**src/rtl/data_gen_arbiter.sv**
```systemverilog
// Round-robin front end that lets N_REQ requesters share one data generator.
// A winner is granted and the generator's read handshake is run: read high
// for two cycles, then low for one. The captured word goes back to the winner
// with a one-cycle rsp_valid pulse.
//
// Handshake semantics: req is a level. While a request is pending, gnt marks
// the winner for the ASSERT and CAPTURE cycles. rsp_valid[i] pulses for
// exactly one cycle with rsp_data when the word for requester i is ready.
// There is no back-pressure on the response side. A transaction that has been
// granted always completes, regardless of req or enable; only srst aborts it.
module data_gen_arbiter #(
  parameter int N_REQ  = 4,
  parameter int DATA_W = 32
) (
  input  logic              clock,
  input  logic              srst,
  input  logic              enable,
  input  logic [N_REQ-1:0]  req,
  output logic [N_REQ-1:0]  gnt,
  output logic [N_REQ-1:0]  rsp_valid,
  output logic [DATA_W-1:0] rsp_data,
  output logic              busy,
  output logic              gen_enable,
  output logic              gen_read,
  input  logic [DATA_W-1:0] gen_data,
  output logic [1:0]        state_dbg
);

  localparam int IW = $clog2(N_REQ);
  localparam logic [N_REQ-1:0] ONE = {{(N_REQ-1){1'b0}}, 1'b1};

  typedef enum logic [1:0] {
    IDLE    = 2'd0,
    ASSERT  = 2'd1,
    CAPTURE = 2'd2,
    RELEASE = 2'd3
  } state_t;

  state_t            state, state_d;
  logic [N_REQ-1:0]  gnt_d, rsp_valid_d;
  logic [DATA_W-1:0] rsp_data_d;
  logic              gen_read_d, busy_d;
  logic [IW-1:0]     rr_ptr, rr_ptr_d;
  logic [IW-1:0]     gnt_idx, gnt_idx_d;
  logic [IW-1:0]     win_idx;
  logic [IW:0]       cand;

  assign state_dbg = state;

  // Round-robin search: the lowest offset from rr_ptr with req set wins.
  // Scanning from the highest offset down lets the nearest hit overwrite.
  always_comb begin
    win_idx = '0;
    cand    = '0;
    for (int k = N_REQ - 1; k >= 0; k--) begin
      cand = {1'b0, rr_ptr} + (IW+1)'(k);
      if (cand >= (IW+1)'(N_REQ)) cand = cand - (IW+1)'(N_REQ);
      if (req[cand[IW-1:0]]) win_idx = cand[IW-1:0];
    end
  end

  // Next-state and next-output logic. Every output is registered below.
  always_comb begin
    state_d     = state;
    gnt_d       = gnt;
    rsp_valid_d = '0;
    rsp_data_d  = rsp_data;
    gen_read_d  = gen_read;
    rr_ptr_d    = rr_ptr;
    gnt_idx_d   = gnt_idx;
    case (state)
      IDLE, RELEASE: begin
        if (enable && (|req)) begin
          state_d    = ASSERT;
          gnt_d      = ONE << win_idx;
          gnt_idx_d  = win_idx;
          gen_read_d = 1'b1;
        end else begin
          state_d    = IDLE;
          gnt_d      = '0;
          gen_read_d = 1'b0;
        end
      end
      ASSERT: begin
        // The generator increments on this edge; its new word shows up in CAPTURE.
        state_d    = CAPTURE;
        gen_read_d = 1'b1;
      end
      CAPTURE: begin
        state_d     = RELEASE;
        rsp_data_d  = gen_data;
        rsp_valid_d = gnt;
        gnt_d       = '0;
        gen_read_d  = 1'b0;
        rr_ptr_d    = (gnt_idx == IW'(N_REQ - 1)) ? '0 : gnt_idx + 1'b1;
      end
      default: begin
        state_d    = IDLE;
        gnt_d      = '0;
        gen_read_d = 1'b0;
      end
    endcase
  end

  assign busy_d = (state_d != IDLE);

  // State and output registers, cleared asynchronously by srst.
  always_ff @(posedge clock or posedge srst) begin
    if (srst) begin
      state      <= IDLE;
      gnt        <= '0;
      rsp_valid  <= '0;
      rsp_data   <= '0;
      gen_read   <= 1'b0;
      gen_enable <= 1'b0;
      busy       <= 1'b0;
      rr_ptr     <= '0;
      gnt_idx    <= '0;
    end else begin
      state      <= state_d;
      gnt        <= gnt_d;
      rsp_valid  <= rsp_valid_d;
      rsp_data   <= rsp_data_d;
      gen_read   <= gen_read_d;
      gen_enable <= busy_d;
      busy       <= busy_d;
      rr_ptr     <= rr_ptr_d;
      gnt_idx    <= gnt_idx_d;
    end
  end

endmodule

```
**config.mk**
```make
export PLATFORM = ihp-sg13g2
export DESIGN_NAME = data_gen_arbiter
export DESIGN_NICKNAME = d
export VERILOG_FILES = /design/src/rtl/data_gen_arbiter.sv
export SDC_FILE = /design/constraint.sdc
export NUM_CORES = 1
export LEC_CHECK = 0
export ABC_AREA = 0
export BUFFER_PORTS_ARGS = -buffer_cell sg13g2_buf_2
export CORE_UTILIZATION = 40
export CTS_CLUSTER_SIZE = 7
export DETAILED_ROUTE_END_ITERATION = 16
export HOLD_SLACK_MARGIN = 0.05
export PLACE_DENSITY = 0.68
export REMOVE_ABC_BUFFERS = 1
export SETUP_SLACK_MARGIN = 0.3
export SYNTH_ARGS = -nofsm -noshare
export SYNTH_HDL_FRONTEND = slang
export SYNTH_SLANG_ARGS = --single-unit
```
**constraint.sdc**
```tcl
create_clock -name clock -period 1.3 [get_ports clock]
set_input_delay 0 -clock clock [delete_from_list [all_inputs] [get_ports clock]]
set_output_delay 0 -clock clock [all_outputs]
set_load 0.02 [all_outputs]
```
* Word-level counts from Yosys, hierarchy flattened *
Cells that the tools add are included.

word-level totals
  word-level logic and storage cells = 60
  memories kept = 0
  bits in read-only memories = 0
  bits in latches = 0
  bits in registers = 48
  output and inout port bits = 45
  input port bits = 39
  RAM bits = 0

cells by class
  reductions and logical operators = 7
  shift-type cells = 1
  multiplexer cells = 24
  divide/modulo/power cells = 0
  multipliers = 0
  add/sub/neg operators = 8
  order comparisons = 8
  equal/unequal tests = 4
  bitwise gates (word level) = 0

operators by type and width
  cell                                                  count
  2-to-1 mux 2 bit                                      9
  < comparator 2 x 3 -> 1 bit (second input constant)   4
  >= comparator 3 bit (second input constant)           3
  binary-select mux 1 bit (select 2 bit)                4
  2-to-1 mux 4 bit                                      2
  case mux 4 bit (2 select lines)                       1
  subtractor 2 x 1 -> 2 bit (second input constant)     4
  adder 2 x 2 -> 3 bit (second input constant)          2
  == test 2 bit (second input constant)                 3
  2-to-1 mux 1 bit                                      6
  case mux 2 bit (3 select lines)                       1
  nonzero test 2 bit                                    2
  OR reduction 4 bit                                    1
  << shifter 1 x 2 -> 4 bit (first input constant)      1
  adder 2 x 1 -> 3 bit (second input constant)          1
  >= comparator 2 x 3 -> 1 bit (second input constant)  1
  case mux 1 bit (3 select lines)                       1
  adder 2 x 1 -> 2 bit (second input constant)          1
  == test 2 x 1 -> 1 bit (second input constant)        1
  zero test 2 bit                                       1
  AND reduction 2 bit                                   1
  OR reduction 2 bit                                    1
  logical AND 1 bit                                     1

* Logic depth before layout (Yosys ltp) *
Gate-level depths: netlist of the first run.

  depth after elaboration = 12
  mapped depth = 6
  depth with buffers taken out = 5

* Worst setup path after synthesis of the first run *
Ideal clock, no wire load.

  kind = reg-to-reg
  start point = register state[0], in the netlist state_dbg[0]
  end point = register rsp_data[0]
  stages on the path, launching flop included = 6
  arrival time = 805 ps
  clock period less this slack = 927 ps
  path buffers = 3
  path slack = 373 ps
  library setup time = 122 ps
  data required time = 1,178 ps
  cell sequence = dfrbpq_1 > buf_2 > nor2b_1 > buf_1 > buf_2 > mux2_1

between the ends
  cells in the longest elaborated chain, start to end = 1

ends and longest elaborated chain
  what                    RTL line  text
  from (decl)             39        state_t state, state_d;
  from (signal assigned)  120       state <= state_d;
  == test 2 bit           71        case (state)
  to (signal assigned)    123       rsp_data <= rsp_data_d;
  to (decl)               21        output logic [DATA_W-1:0] rsp_data,

No other way between the ends.
A chain may end at the register's enable or synchronous reset.

* Worst setup path after layout of the first run *
  start point = register rr_ptr[0]
  end point = register gnt[1]

between the ends
  cells in the longest elaborated chain, start to end = 12
  elaborated cells on any way between the ends = 30
  those cells by class = add/sub (7); order compare (4); shift (1); mux (18)

ends and longest elaborated chain
  what                                                              RTL line  text
  from (decl)                                                       43        logic [IW-1:0] rr_ptr, rr_ptr_d;
  from (signal assigned)                                            127       rr_ptr <= rr_ptr_d;
  adder 2 x 2 -> 3 bit                                              56        cand = {1'b0, rr_ptr} + (IW+1)'(k);
  >= comparator 3 bit or subtractor 2 x 1 -> 2 bit (tied branches)  57        if (cand >= (IW+1)'(N_REQ)) cand = cand - (IW+1)'(N_REQ);
  2-to-1 mux 2 bit                                                  57
  binary-select mux 1 bit (select 2 bit)                            58        if (req[cand[IW-1:0]]) win_idx = cand[IW-1:0];
  2-to-1 mux 1 bit (implied by the code)                            58
  2-to-1 mux 2 bit (3 in series)                                    58
  2-to-1 mux 2 bit *                                                58
  << shifter 1 x 2 -> 4 bit *                                       75        gnt_d = ONE << win_idx;
  2-to-1 mux 4 bit *                                                73        if (enable && (|req)) begin
  case mux 4 bit (2 select lines) *                                 71
  to (signal assigned)                                              121       gnt <= gnt_d;
  to (decl)                                                         19        output logic [N_REQ-1:0] gnt,

Mark *: on every way between the ends. The rest lies on a longest branch, timed or not. The select of a mux whose other input is x is not followed.

==> results.md, run 1 <==
- Worst path slowest cell: dfrbpq_2
- Final WL: 8.13 mm
- GRT Total Usage: 6.66%
- Die area: 16,800 um^2
- Die H: approximately 130 um
- Initial antenna violation count: 0
- H-tree depth: 3
- Finished layout cell area: 5150 um^2
- HP Class: input pin to async pin
- Final ANT Viol Nets: 0
- Setup ws final: 0.288 ns
- Largest net degree at the start of global routing: 9
- Vias: 1,612
- Drc violations: 0
- HPWL Detailed: 5.73 mm
- Final setup vio count: 0
- Initial Utilization: between 40% and 50%
- Post-synthesis cell count: 147
- Max IR drop VDD: 10,800 uV
- Relative max-transition margin: 91.1%
- P per Cell Area: 1170 nW/um^2
- Crit path kind: flip-flop to flip-flop
- P_leak: 254 nW
- Sequential fraction of the synthesis area: around two thirds
- Worst Tran Pin Value: 0.224 ns
- Post-layout minimum cycle time: 1.01 ns
- Max-cap viol count: 0
- Final period util: 77.8%
- Worst-skew pair later-pin latency: 0.23 ns
- Final core utilization: 60.3%
- FMAX: 0.989 GHz
- Number of antenna diodes: 0
- RSZ-0062 raised after global routing: yes
- CTS buffer count: 9
- Placed Cells: 237
- Yosys cell types: 24
- IO Port Bufs: 83
- DP Area: 4380 um^2
- Max-fanout violation count: 0
- FF+latch count, synth: between 40 and 50
- Area grow syn2layout: 43.7%
- Clock sink count: 48
- TAP cells: 0
- Clk root buf: buf_4
- Warnings, synthesis: 1
- Ys flop type: dfrbpq_1
- CP Max Fanout: 4
- Pre-CTS setup slack: 0.142 ns
- Clk buf depth: 2
- # IOs: 84
- Status: complete, no violations
- Clock Skew: 0.00475 ns
- Worst path max stage delay: 0.20 ns
- Slew Viols, Final: 0
- Fraction of layout cells with a size suffix above 1: 38.6%
- Crit path DAT: 1.11 ns
- CP required: 1.40 ns
- Fillers: approximately 430
- Netlist Area Pre-Place: roughly 3600 um^2
- First-pass GRT wire length: 12.4 mm
- Row cnt: 24
- Number of global-route vias before repair: 1,758
- CTS tree: built
- Clock transition at path regs: 0.05 ns
- Hold WS: 0.125 ns
- Vias per inst: ~5.7
- Post-Layout Cell Count: ~290
- Global route total overflow: 0
- Total negative slack: 0 ns
- Final hold viol count: 0
- Final Net Count: 326
- Die width: between 100 and 150 um
- Worst-path cell chain: nor2b_1 > a21o_1 > a221oi_1 > buf_2 > buf_1 > nand4_1 > a22oi_1
- Critical path startpoint category: flip-flop
- Core area: 8530 um^2
- Gpl congestion: between 0.5 and 0.6
- DR pass1 iterations: 4
- Total power: 6.03 mW
- Drt initial violations: 88
- Post-Syn Area per Cell: about 24 um^2
- DR WL/cell: 28.5 um
- CP endpoint kind: flip-flop
[final timing paths]
path,to,slack [ns],startpoint,depth (start not counted)
setup / recovery,gnt[1],0.29,rr_ptr[0],7
hold / removal,rsp_data[15],0.13,srst,2
setup reg to reg,gnt[1],0.29,rr_ptr[0],7
hold reg to reg,gnt_idx[1],0.30,gnt_idx[1],2
max in group asynchronous,gnt[3],0.73,srst,4
min in group clock,state_dbg[0],0.16,req[3],5
[registers in the layout, indices dropped and copies added (netlist names)]
name,cells
rsp_data,32
gnt,4
rsp_valid,4
gnt_idx,2
rr_ptr,2
state_dbg,2
gen_enable,1
gen_read,1
[repair_timing]
action	CTS	global route
endpoints found under the setup margin	38	33
hold buffers	33	0
resized for setup	8	7
pin swaps	1	5
hold endpoints to repair	35	0
setup buffers	4	2
[final cells by class]
type	instances	area [um^2]	share of cell area (%)
Timing Repair Buffer	138	1490	29.0
Inverter	6	34.5	0.670
Sequential cell	48	2360	45.8
Clock buffer	9	131	2.54
Multi-Input combinational cell	84	1130	22.0
[cells in the mapped netlist, types with 3 or more instances]
cell      number  share of area [%]
nor2_1         3               0.61
nand2b_1       4                1.0
nor2b_1        3               0.76
nand2_1        4               0.81
a21oi_1       10                2.5
buf_1          3               0.61
a22oi_1        4                1.2
buf_2          6                1.5
dfrbpq_1      48                 66
inv_1          5               0.76
and2_1         4                1.0
mux2_1        33                 17
[logic make-up after synthesis]
logic type             count (synthesis)  share of synthesized area (%)
AND/OR/NAND/NOR                       30                           8.31
buffers and inverters                 15                           3.09
XOR/XNOR                               2                          0.811
multiplexers                          33                           16.7
AO/OA/AOI/OAI                         19                           5.42
flip-flops                            48                           65.7
[placed cells by master (no fill, tap or decap), drive strengths merged]
cell type,netlist,final
a21o,1,1
nand3,2,2
nand4,2,2
nand3b,2,2
dfrbpq,48,48
a221oi,2,2
nor2b,4,4
mux2,33,33
nand2b,4,4
a22oi,4,4
o21ai,2,2
nand2,4,4
dlygate4sd3,0,33
nor4,1,1
or4,2,2
nor2,3,3
buf,9,114
and2,4,4
xnor2,2,2
or2,2,2
inv,6,6
a21oi,10,10
[critical path: cells and delay by family (launching register included)]
family	cells	cell delay, ns
AOI/OAI and AO/OA	3	0.32
buffers and inverters	2	0.20
DFF	1	0.20
and+or+nand+nor	2	0.16
[per-layer routing]
layer	vias to the layer above	wire length (um)	global-route usage (%)
Metal5	-	0	0
Metal4	0	51	0
Metal3	16	3880	11.1
Metal2	766	4190	16.2
Metal1	830	-	-
[power by group]
group / internal [mW] / switching (mW) / total (mW)
Sequential: 3.00 / 0.257 / 3.25
Clock: 0.254 / 0.299 / 0.554
Combinational: 1.13 / 1.10 / 2.23
Total: 4.38 / 1.65 / 6.03
Power figures use the tool's default switching activity.
==> run 2, diff against run 1 <==
PLACE_DENSITY = 0.71   (was 0.68)
clock period = 0.9 ns   (was 1.3 ns; I/O delays follow)
==> run 2 against run 1 <==
  * The flow now finishes with violations (negative setup slack)
  * Power is 65% higher
  * Wire length is 1.7% lower
  * Sequential share of layout area down 5.0 points
  * Via count rose by 2.1%
  * Sequential power is 44% higher
  * Flip-flop and latch count did not move
==> results.md, run 2 (synthesis results as in run 1) <==
- Failing checks: negative setup slack
- GRT Total Usage: ~6.6%
- Crit path kind: flip-flop to flip-flop
- Clock transition at path regs: 0.05 ns
- Crit path depth: 6
- Final WL: 7.99 mm
- Wl on Metal2: 4.20 mm
- Max-fanout violation count: 0
- Die width: 130 um
- Vias: 1,646
- Status: complete, but fails checks
- First-pass GRT wire length: 12.2 mm
- Crit path DAT: 1.10 ns
- CP required: 0.99 ns
- Relative max-transition margin: 91.6%
- DP Area: 4550 um^2
- Finished layout cell area: 5780 um^2
- Fraction of layout cells with a size suffix above 1: between 40% and 50%
- Most flops, register: rsp_data
- Post-Layout Cell Count: 307
- Die area: 16,800 um^2
- Worst-skew pair later-pin latency: around 0.22 ns
- Clock sink count: 48
- Worst path slowest cell: dfrbpq_1
- P per Cell Area: approximately 1700 nW/um^2
- Clock Skew: approximately 0.0065 ns
- Global route total overflow: 0
- Commonest non-fill, non-tap cell in the layout: buf_2
- Final setup vio count: 5
- Die H: 130 um
- Setup ws final: -0.107 ns
- P_leak: between 200 and 250 nW
- Final period util: 112%
- Gpl congestion: roughly 0.57
- Number of antenna diodes: 0
- HPWL Detailed: 5.61 mm
- # IOs: 84
- CTS tree: built
- Slew Viols, Final: 0
- Max Used Layer: Metal4
- Number of global-route vias before repair: 1,756
- Hold path depth: 4
- Max FFs per register: 32
- Final hold viol count: 0
- Critical path startpoint category: flip-flop
- Highest-count cells in the layout ignoring fill and taps: buf_2, dfrbpq_1, mux2_1
- Worst-path cell chain: nor2b_1 > a21o_1 > a221oi_1 > buf_2 > nand4_1 > a22oi_1
- Worst path max stage delay: 0.20 ns
- Largest regs: rsp_data x32, gnt x4, rsp_valid x4
- TAP cells: 0
- Metal4 WL: approximately 150 um
- Largest net degree at the start of global routing: 9
- Worst Tran Pin Value: 0.212 ns
- Area grow syn2layout: 61.5%
- Max-cap viol count: 0
- Initial Utilization: 42.0%
- Fillers: 369
- Placed Cells: 253
- Final Net Count: around 350
- Initial antenna violation count: 0
- Clk buf depth: 2
- RSZ-0062 raised after global routing: yes
- IO Port Bufs: 83
- CTS buffer count: 9
- Worst path bufs/invs: 1
- DR pass1 iterations: 4
- Core area: 8530 um^2
- HP Class: input pin to flip-flop
- Post-layout minimum cycle time: 1.01 ns
- Drc violations: 0
- Worst r2r path cells: 6
- Vias per inst: 5.36
- CP Max Fanout: 8
- Max IR drop VDD: 13,100 uV
- H-tree depth: 3
- Clk root buf: buf_4
- WL Metal3: 3.64 mm
- FMAX: slightly below 1 GHz
- CP endpoint kind: flip-flop
- Row cnt: 24
- Final ANT Viol Nets: 0
- DR WL/cell: between 20 and 30 um
- Largest delay share family, worst path: compound AO/OA/AOI/OAI gates
- Drt initial violations: 84
[run 2: final cells by class]
class | instances | area (um^2) | share of cell area, %
repair buffers | 160 | 2100 | 36.2
flip-flops and latches | 48 | 2360 | 40.8
inverters | 6 | 47.2 | 0.816
multi-input cells | 84 | 1150 | 19.9
clock buffers | 9 | 131 | 2.26
[run 2: timing repair]
| item | in CTS | in global routing |
|---|---|---|
| endpoints found under the hold margin | 32 | 0 |
| resized for setup | 40 | 11 |
| pin swaps | 13 | 2 |
| endpoints found under the setup margin | 50 | 52 |
| setup buffers | 10 | 3 |
| hold buffers | 32 | 0 |
[run 2: worst register-to-register path, stage by stage (launching register included)]
cell and delay, ns:
dfrbpq_1 0.20, nor2b_1 0.04, a21o_1 0.10, a221oi_1 0.17, buf_2 0.16, nand4_1 0.12
a22oi_1 0.09
[run 2: per-layer routing]
metal,vias up,track usage (%)
Metal3,26,10.5
Metal1,878,-
Metal4,0,0
Metal2,742,16.6
Metal5,-,0
[run 2: through the flow]
step                setup TNS, ns  hold slack [ns]  power (mW)  setup WS (ns)  util [%]
floorplan                  -48.55            0.129        6.44          -1.10         -
finish                     -0.360           0.0709        9.97         -0.107      67.8
CTS                        -0.352           0.0622        9.75        -0.0937      66.4
global route               -0.804           0.0727        10.4         -0.204      67.8
global placement           -0.237            0.189        7.83        -0.0449      53.3
detailed placement         -0.340            0.190        7.86         -0.109      53.3
[run 2: worst paths after layout]
check	slack, ns	to	from
setup / recovery	-0.11	gnt[1]	rr_ptr[0]
hold / removal	0.07	gnt[3]	enable
setup reg to reg	-0.11	gnt[1]	rr_ptr[0]
hold reg to reg	0.29	rsp_valid[1]	gnt[1]
max in group asynchronous	0.48	rsp_data[24]	srst
min in group asynchronous	0.22	rsp_data[23]	srst
[run 2: power by group]
| group | internal [mW] | switching, mW | total, mW |
|---|---|---|---|
| combinational | 2.69 | 1.80 | 4.49 |
| sequential | 4.34 | 0.356 | 4.69 |
| clock | 0.367 | 0.418 | 0.786 |
==> run 3, diff against run 2 <==
CAP_MARGIN = 20   (was not set)
CORE_UTILIZATION = 44   (was 40)
PLACE_DENSITY = 0.77   (was 0.71)
==> run 3 against run 2 <==
  * The flow still finishes with violations (negative setup slack)
  * Critical path depth increased by 1
  * Setup slack improved by 0.031 ns
  * Non-clock buffer count decreased by 9
  * Sequential power about the same
  * Global-route usage increased by 0.92 points
  * Via count increased by 0.30%
  * Hold slack got worse by 0.0067 ns
  * Largest cell class unchanged
==> results.md, run 3 (synthesis results as in run 1) <==
- FMAX: 1.02 GHz
- Max FFs per register: 32
- H-tree depth: 3
- Highest-count cells in the layout ignoring fill and taps: buf_2, dfrbpq_1, mux2_1
- Max-fanout violation count: 0
- P_leak: 197 nW
- First-pass GRT wire length: between 10 and 15 mm
- Clk buf depth: 2
- Hold WS: about 0.064 ns
- Worst path bufs/invs: 2
- DR pass1 iterations: 4
- Sequential Area: 2360 um^2
- Final setup vio count: 5
- IO Port Bufs: 83
- Drt initial violations: 72
- Max-cap viol count: 0
- CTS buffer count: 9
- Area grow syn2layout: 57.9%
- Number of global-route vias before repair: 1,778
- Critical path startpoint category: flip-flop
- Most flops, register: rsp_data
- CTS tree: built
- Worst path slowest cell: dfrbpq_2
- Initial Utilization: 45.9%
- Worst Tran Pin Value: 0.204 ns
- HP Class: input pin to flip-flop
- Most common cell on crit path: buf_2
- Crit path kind: flip-flop to flip-flop
- Clock sink count: 48
- R2R Path End: gnt[2]
- HPWL Detailed: 5.62 mm
- Worst r2r path cells: 7
- Fillers: about 310
- Worst-path cell chain: nor2b_1 > a21o_1 > a221oi_1 > buf_2 > buf_2 > nand3b_1 > a22oi_1
- Crit path DAT: 1.07 ns
- Global route total overflow: 0
- Clock Skew: 0.00447 ns
- P per Cell Area: 1740 nW/um^2
- Relative max-transition margin: ~92%
- Failing checks: negative setup slack
- Hold EP: state_dbg[0]
- Setup ws final: -0.0756 ns
- Post-Layout Cell Count: 298
- Initial antenna violation count: 0
- Final period util: 108%
- Drc violations: 0
- Worst-skew pair later-pin latency: roughly 0.23 ns
- Largest delay share family, worst path: compound AO/OA/AOI/OAI gates
- Worst path max stage delay: 0.19 ns
- Final ANT Viol Nets: 0
- Slew Viols, Final: 0
- Gpl congestion: between 0.5 and 0.6
- Row cnt: 23
- Core area: 7800 um^2
- RR Startpoint: rr_ptr[0]
- Pre-CTS setup slack: -0.0430 ns
- Max IR drop VDD: 17,200 uV
- GRT Total Usage: 7.51%
- Vias per inst: 5.54
- Final WL: 8.47 mm
- DR WL/cell: 28.4 um
- Die area: around 16,000 um^2
- Clk root buf: buf_4
- Worst hold start: enable
- Final hold viol count: 0
- Die width: 125 um
- Commonest non-fill, non-tap cell in the layout: buf_2
- # IOs: 84
- Post-layout minimum cycle time: 0.976 ns
- R2r setup slk: -0.08 ns
- Fraction of layout cells with a size suffix above 1: 42.6%
- Vias: 1,651
- Largest net degree at the start of global routing: 9
- Largest regs: rsp_data x32, gnt x4, rsp_valid x4
- Die H: approximately 130 um
- Hold path depth: 3
- Multi-input combinational cell area: 1140 um^2
- Number of antenna diodes: 0
- TAP cells: 0
- RSZ-0062 raised after global routing: yes
- CP endpoint kind: flip-flop
- CP required: 1.00 ns
- Placed Cells: 251
- Status: complete, but fails checks
- CP Max Fanout: 8
- Final Net Count: 339
- Clock transition at path regs: 0.05 ns
-- run 3: changes by cell type in the layout (fill, tap and decap cells not counted) --
cell / delta
nor2_2: -1
nand2_1: -1
buf_4: -1
buf_8: -1
buf_16: -1
nand2b_2: -1
nand2b_1: +1
buf_2: +2
nand2_2: +1
buf_1: -8
nor2_1: +1
-- run 3: worst register-to-register path: cells and delay by family, from the launching register on --
family          cells  stage delay, ns
compound gates      3            0.31
buf+inv             2            0.24
flops               1            0.19
simple gates        2            0.10
-- run 3: stage by stage --
stage	power [mW]	TNS, ns	util, %	area (um^2)
after CTS	9.58	-0.128	71.1	5550
after global placement	7.89	-0.0145	58.4	4560
final	9.82	-0.262	72.5	5660
after floorplan	6.44	-48.55	-	3510
after detailed placement	7.92	-0.135	58.4	4560
after global routing	10.2	-0.585	72.5	5660
-- run 3: cell type report --
class | count | area share [%]
inverter | 6 | 0.834
multi-input combinational | 84 | 20.2
timing repair buffer | 151 | 34.9
sequential | 48 | 41.7
clock buffer | 9 | 2.31
-- run 3: how the worst max path moves through the flow --
| stage | start | depth (start not counted) | to | slack [ns] |
|---|---|---|---|---|
| after CTS | rr_ptr[0] | 7 | gnt[2] | -0.05 |
| after floorplan | state_dbg[1] | 2 | rsp_data[0] | -1.10 |
| final | rr_ptr[0] | 7 | gnt[2] | -0.08 |
| after detailed placement | rr_ptr[0] | 7 | gnt[2] | -0.04 |
| after global placement | rr_ptr[0] | 7 | gnt[2] | -0.007 |
| after global routing | rr_ptr[0] | 6 | gnt[3] | -0.15 |
-- run 3: repair_timing --
action,in CTS,in global routing
setup buffers,5,1
hold buffers,32,0
setup endpoints to repair,50,52
pin swaps,7,7
hold endpoints to repair,33,0
resized for setup,28,13
-- run 3: where the power goes --
group	total, mW	switching, mW	internal, mW
clock	0.791	0.423	0.367
sequential	4.68	0.344	4.34
combinational	4.35	1.82	2.53
total	9.82	2.59	7.24
-- run 3: per-layer routing --
layer   wire, um  track usage (%)  vias to the layer above
Metal1         -                -                      862
Metal2      4430             18.7                      759
Metal3      3770             11.7                       30
Metal4       270            0.700                        0
Metal5         0                0                        -
